<file path="src/rtl/bclk_training_ctrl.sv">
// bclk_training_ctrl
// Fabric-side BCLK training controller for a DDR3 PHY lane.
// The controller steps the IOD input delay line one tap at a time and
// samples the deserialized BCLK pattern at every tap. It finds the stable
// eye between two pattern transitions, moves the delay line back to the
// eye centre, and then reports done or error.
//
// Ports:
//   fab_clk                  fabric clock (same as IOD RX_CLK)
//   arst                     asynchronous active-high reset
//   train_start              single-cycle start request (IDLE/DONE/ERR only)
//   rx_data[7:0]             deserialized BCLK pattern
//   delay_line_out_of_range  IOD range flag, checked at every evaluation
//   delay_line_load          pulse: reload base delay (tap 0)
//   delay_line_move          pulse: step delay by one tap
//   delay_line_direction     1 = increment, 0 = decrement (held between moves)
//   eye_monitor_clear_flags  pulsed with every load/move
//   train_busy               training in progress
//   train_done, train_err    sticky status, cleared by the next accepted start
//   tap_count[7:0]           current tap relative to base
//   eye_left, eye_right      first/last stable tap of the detected eye
//
// state  | meaning
// IDLE   | waiting for start after reset
// LOAD   | load pulse visible, tap_count = 0
// SETTLE | wait SETTLE_CYCLES after a load/move
// SAMPLE | capture SAMPLE_COUNT words, track whether they all match
// EVAL   | classify the tap and advance the search phase
// STEP   | increment move pulse visible
// CENTER | walk back to the eye centre, settle gap between moves
// DONE   | eye found and centred
// ERR    | training failed, tap frozen
module bclk_training_ctrl #(
  parameter int NUM_TAPS      = 128,
  parameter int SETTLE_CYCLES = 8,
  parameter int SAMPLE_COUNT  = 4,
  parameter int MIN_EYE       = 4
) (
  input  logic       fab_clk,
  input  logic       arst,
  input  logic       train_start,
  input  logic [7:0] rx_data,
  input  logic       delay_line_out_of_range,
  output logic       delay_line_load,
  output logic       delay_line_move,
  output logic       delay_line_direction,
  output logic       eye_monitor_clear_flags,
  output logic       train_busy,
  output logic       train_done,
  output logic       train_err,
  output logic [7:0] tap_count,
  output logic [7:0] eye_left,
  output logic [7:0] eye_right
);

  typedef enum logic [3:0] {
    S_IDLE, S_LOAD, S_SETTLE, S_SAMPLE, S_EVAL, S_STEP, S_CENTER, S_DONE, S_ERR
  } state_t;

  typedef enum logic [1:0] {
    P_SEEK_REF, P_SEEK_E1, P_SEEK_L, P_SEEK_E2
  } phase_t;

  localparam logic [7:0]  LAST_TAP    = 8'(NUM_TAPS - 1);
  localparam logic [15:0] SETTLE_LAST = 16'(SETTLE_CYCLES - 1);
  localparam logic [15:0] SETTLE_GAP  = 16'(SETTLE_CYCLES);
  localparam logic [15:0] SAMPLE_LAST = 16'(SAMPLE_COUNT - 1);
  localparam logic [8:0]  MIN_WIDTH   = 9'(MIN_EYE);

  state_t      state;
  phase_t      phase;
  logic [15:0] cnt;
  logic [7:0]  pat;
  logic [7:0]  ref_pat;
  logic [7:0]  new_pat;
  logic        stable;
  logic [7:0]  target;

  // Eye end is evaluated at the first tap past the eye, so the right edge
  // is one below the current tap and the width is simply tap - left.
  logic       eye_end;
  logic [7:0] right_tap;
  logic [8:0] eye_width;
  logic [8:0] eye_sum;

  assign eye_end   = !stable || (pat != new_pat);
  assign right_tap = tap_count - 8'd1;
  assign eye_width = {1'b0, tap_count} - {1'b0, eye_left};
  assign eye_sum   = {1'b0, eye_left} + {1'b0, right_tap};

  always_ff @(posedge fab_clk or posedge arst) begin
    if (arst) begin
      state                   <= S_IDLE;
      phase                   <= P_SEEK_REF;
      cnt                     <= '0;
      pat                     <= '0;
      ref_pat                 <= '0;
      new_pat                 <= '0;
      stable                  <= 1'b0;
      target                  <= '0;
      delay_line_load         <= 1'b0;
      delay_line_move         <= 1'b0;
      delay_line_direction    <= 1'b0;
      eye_monitor_clear_flags <= 1'b0;
      train_busy              <= 1'b0;
      train_done              <= 1'b0;
      train_err               <= 1'b0;
      tap_count               <= '0;
      eye_left                <= '0;
      eye_right               <= '0;
    end else begin
      delay_line_load         <= 1'b0;
      delay_line_move         <= 1'b0;
      eye_monitor_clear_flags <= 1'b0;
      case (state)
        S_IDLE, S_DONE, S_ERR: begin
          if (train_start) begin
            state                   <= S_LOAD;
            phase                   <= P_SEEK_REF;
            delay_line_load         <= 1'b1;
            eye_monitor_clear_flags <= 1'b1;
            tap_count               <= '0;
            train_busy              <= 1'b1;
            train_done              <= 1'b0;
            train_err               <= 1'b0;
            eye_left                <= '0;
            eye_right               <= '0;
          end
        end
        S_LOAD, S_STEP: begin
          state <= S_SETTLE;
          cnt   <= SETTLE_LAST;
        end
        S_SETTLE: begin
          if (cnt == 16'd0) begin
            state <= S_SAMPLE;
            cnt   <= SAMPLE_LAST;
          end else begin
            cnt <= cnt - 16'd1;
          end
        end
        S_SAMPLE: begin
          if (cnt == SAMPLE_LAST) begin
            pat    <= rx_data;
            stable <= 1'b1;
          end else if (rx_data != pat) begin
            stable <= 1'b0;
          end
          if (cnt == 16'd0) state <= S_EVAL;
          else              cnt   <= cnt - 16'd1;
        end
        S_EVAL: begin
          if (delay_line_out_of_range) begin
            state      <= S_ERR;
            train_err  <= 1'b1;
            train_busy <= 1'b0;
          end else if (phase == P_SEEK_E2 && eye_end) begin
            eye_right <= right_tap;
            if (eye_width < MIN_WIDTH) begin
              state      <= S_ERR;
              train_err  <= 1'b1;
              train_busy <= 1'b0;
            end else begin
              target <= eye_sum[8:1];
              state  <= S_CENTER;
              cnt    <= '0;
            end
          end else begin
            case (phase)
              P_SEEK_REF: if (stable) begin
                ref_pat <= pat;
                phase   <= P_SEEK_E1;
              end
              P_SEEK_E1: if (!stable || pat != ref_pat) phase <= P_SEEK_L;
              P_SEEK_L: if (stable) begin
                new_pat  <= pat;
                eye_left <= tap_count;
                phase    <= P_SEEK_E2;
              end
              default: ;
            endcase
            if (tap_count == LAST_TAP) begin
              state      <= S_ERR;
              train_err  <= 1'b1;
              train_busy <= 1'b0;
            end else begin
              state                   <= S_STEP;
              delay_line_move         <= 1'b1;
              delay_line_direction    <= 1'b1;
              eye_monitor_clear_flags <= 1'b1;
              tap_count               <= tap_count + 8'd1;
            end
          end
        end
        S_CENTER: begin
          // cnt holds the remaining settle gap after each decrement move.
          if (cnt != 16'd0) begin
            cnt <= cnt - 16'd1;
          end else if (tap_count == target) begin
            state      <= S_DONE;
            train_done <= 1'b1;
            train_busy <= 1'b0;
          end else begin
            delay_line_move         <= 1'b1;
            delay_line_direction    <= 1'b0;
            eye_monitor_clear_flags <= 1'b1;
            tap_count               <= tap_count - 8'd1;
            cnt                     <= SETTLE_GAP;
          end
        end
        default: state <= S_IDLE;
      endcase
    end
  end

endmodule

</file>
<file path="config.mk">
export PLATFORM = asap7
export DESIGN_NAME = bclk_training_ctrl
export DESIGN_NICKNAME = d
export VERILOG_FILES = /design/src/rtl/bclk_training_ctrl.sv
export SDC_FILE = /design/constraint.sdc
export NUM_CORES = 1
export LEC_CHECK = 0
export ABC_CLOCK_PERIOD_IN_PS = 788
export BUFFER_PORTS_ARGS = -buffer_cell BUFx2_ASAP7_75t_R
export CORE_AREA = 1 1 20.7 11.1
export CORNER = TC
export DETAILED_ROUTE_END_ITERATION = 10
export DIE_AREA = 0 0 21.7 12.1
export HOLD_SLACK_MARGIN = 5.0
export PLACE_DENSITY = 0.65
export RECOVER_POWER = 100
export SLEW_MARGIN = 20
export SYNTH_ARGS = -nofsm -noshare
export SYNTH_HDL_FRONTEND = slang
export SYNTH_SLANG_ARGS = --single-unit
</file>
<file path="constraint.sdc">
# times in ps, capacitances in fF
create_clock -name fab_clk -period 788 [get_ports fab_clk]
set_input_delay 157.6 -clock fab_clk [delete_from_list [all_inputs] [get_ports fab_clk]]
set_output_delay 157.6 -clock fab_clk [all_outputs]
set_load 2 [all_outputs]
</file>
==> run_results.csv <==
group,metric,value,unit
setup_path,critPathBufInv,1,
clocking,cts_buffers,9,
setup_path,cp_max_fo,14,
final_layout,fillers,1000,
floorplanning,num_io_pins,43,
floorplanning,dieArea,262.6,sq um
timing,timing.setup.tns,0,ps
yosys,netlist_area,88.05,sq um
global_route,grt_overflow,0,
final_layout,area_growth,8.527,%
timing,relSlewSlack,35.72,%
power,peakVddDrop,0.002944,V
global_route,grt_usage,9.426,%
yosys,async_flop_share,100.0,%
setup_path,startpoint_type,"flip-flop",
route,first_pass_iters,4,
timing,rsz0062_at_grt,"false",
final_layout,drive_gt1_share,33.75,%
global_route,first_global_vias,5477,
clocking,cts_tree,"done",
timing,setup_viol_count_final,0,
clocking,max-clock-path-buffers,2,
setup_path,crit_arrival,594,ps
floorplanning,core,196.4,sq um
placed_design,dp_slack,290.4,ps
floorplanning,die_w,21.70,microns
min_path,hold_path_class,"flip-flop to flip-flop",
setup_path,required,849,ps
flow_run,cap_violations,0,
timing,period_minus_slack,533.0,ps
setup_path,rrSetupSlack,255,ps
floorplanning,start_util,44.84,%
timing,max_freq,1.876,GHz
power,power_density,9569,mW/mm^2
route,drt-vias-per-instance,7.975,
route,ant_nets,0,
final_layout,final_design_area_no_fill,95.56,sq um
timing,slew_violations,0,
floorplanning,dieHeight,12.10,microns
route,drc,0,
final_layout,num_antenna_cells,0,
route,wirelength,2043,microns
timing,finalHoldViolCount,0,
clocking,root_buffer,"BUFx4",
yosys,seq_area_frac_synth,37.03,%
yosys,synthCells,612,
clocking,clkTransAtPathRegs,28,ps
clocking,clkLatencyLatePin,68,ps
yosys,synth_cell_types,51,
timing,finClkSkew,5.501,ps
placed_design,io_buffers,42,
clocking,htree_levels,3,
route,vias,6380,
placed_design,dpl_cell_area,94.14,sq um
setup_path,max_stage_delay,112,ps
power,finalPower,914.4,uW
global_route,grt_max_degree,53,
placed_design,hpwl,1570,microns
clocking,clock-sinks,86,
timing,worst_slew_pin_slew,205.7,ps
setup_path,critical-path-slowest-cell,"DFFASRHQNx1",
setup_path,cp-end-kind,"flip-flop",
global_route,grt_pass1_wl,3123,microns
timing,fin_crit_sh,67.64,%
setup_path,cp_cell_sequence,"INVx1 -> AO211x2 -> AO32x1 -> AO22x1 -> XNOR2x2 -> AND4x1 -> AOI21x1 -> OA22x2",
yosys,ys_seq_elements,86,
power,leakage,69.93,nW
floorplanning,rows,37,
route,drt_iter0_drc,133,
setup_path,path_class,"flip-flop to flip-flop",
clocking,cts_setup_buffers,0,
timing,fin_ws,255.0,ps
yosys,syn_area_per_cell,0.1439,sq um
clocking,cts_resized,0,
yosys,synth_warnings,1,
setup_path,cp_top_family,"compound AO/OA/AOI/OAI gates",
yosys,synth_flop_cell,"DFFASRHQNx1",
route,wl_per_cell,2.554,microns
final_layout,nets,738,
outcome,outcome,"complete, no violations",
placed_design,gp_congestion,0.5886,
clocking,cts-hold-fix-buffers,0,
[cell families after synthesis]
kind of cell,synth area share (%)
compound gates,25.07
xor+xnor,10.03
fa+ha+maj,1.606
buf+inv,7.137
flops,37.03
other cells,0.04968
simple gates,19.08
[per-layer routing]
metal,global-route usage (%),vias up,wire length (microns)
M1,-,2223,-
M2,26.03,3574,897
M3,14.88,546,809
M4,4.551,37,311
M5,1.313,0,26
M6,0,0,0
M7,0,-,0
[worst paths after layout]
check	start	cells after the start	end
worst max-delay path	tap_count[0]$_DFFE_PP0P_	8	train_busy$_DFFE_PP0P_
worst min-delay path	cnt[7]$_DFFE_PP0P_	1	cnt[7]$_DFFE_PP0P_
worst max register to register	tap_count[0]$_DFFE_PP0P_	8	train_busy$_DFFE_PP0P_
worst min register to register	cnt[7]$_DFFE_PP0P_	1	cnt[7]$_DFFE_PP0P_
max in group asynchronous	arst	3	target[2]$_DFFE_PP0P_
min in group asynchronous	arst	2	ref_pat[0]$_DFFE_PP0P_
[layout make-up]
type                            instances  area, sq um  share of cell area (%)
Clock buffer                           11        1.166                   1.221
Clock inverter                          5       0.4082                  0.4272
Tap cell                               74        2.158                   2.258
Sequential cell                        86        32.60                   34.12
Inverter                               72        3.149                   3.296
Tie cell                               86        3.762                   3.937
Timing Repair Buffer                   45        3.281                   3.433
Multi-Input combinational cell        421        49.03                   51.31
[registers in the layout, summed over array words and instances (netlist names), 8 cells and up]
register and cells:
eye_left 8, eye_right 8, target 8, ref_pat 8
new_pat 8, tap_count 8, cnt 16, pat 8
[worst register-to-register path, delay by kind of cell (launching register included)]
kind / cells / stage delay, ps
AO/OA/AOI/OAI: 5 / 242
flip-flops: 1 / 112
AND/OR/NAND/NOR: 1 / 84
buffers and inverters: 1 / 58
XOR/XNOR: 1 / 31
[synth_stat cells, types with 10 or more instances]
master,n,area [sq um]
DFFASRHQNx1,86,32.60
INVx1,64,2.799
NAND2x1,41,3.587
XNOR2x2,41,6.576
OA21x2,34,3.470
AND2x2,33,2.887
OAI21x1,29,3.383
AO21x1,27,2.362
OR3x1,27,2.362
AND3x1,22,1.925
AOI21x1,19,2.216
OA211x2,17,1.983
BUFx2,16,1.166
XOR2x2,13,2.085
NOR2x1,12,1.050
OR2x2,12,1.050
OR4x1,12,1.225
AO211x2,11,2.566
OAI22x1,11,1.604
AND4x1,10,1.021
[placed cells by master, fill, tap and decap left out, types with 13 or more instances in the layout]
cell and count:
INVx1 72, DFFASRHQNx1 86, OA211x2 17, BUFx2 46, AND2x2 33, AOI21x1 19
NOR2x1 13, XNOR2x2 41, TIEHIx1 86, NAND2x1 41, AO21x1 27, OAI21x1 29
OA21x2 34, OR3x1 27, XOR2x2 13, AND3x1 22
[power breakdown]
group          internal (mW)  switching, mW  leakage (nW)
clock network         0.0290         0.0464          1.84
registers              0.171         0.0765          14.1
logic                  0.287          0.304          54.0
[through the flow]
| stage | utilization (%) | cells | hold WS (ps) |
|---|---|---|---|
| floorplan | - | 697 | 53.54 |
| global placement | 47.94 | 782 | 55.48 |
| detailed placement | 47.94 | 782 | 55.81 |
| CTS | 48.75 | 798 | 54.71 |
| global route | 48.66 | 800 | 56.03 |
| finish | 48.66 | 800 | 54.17 |
(Power assumes the default switching activity.)
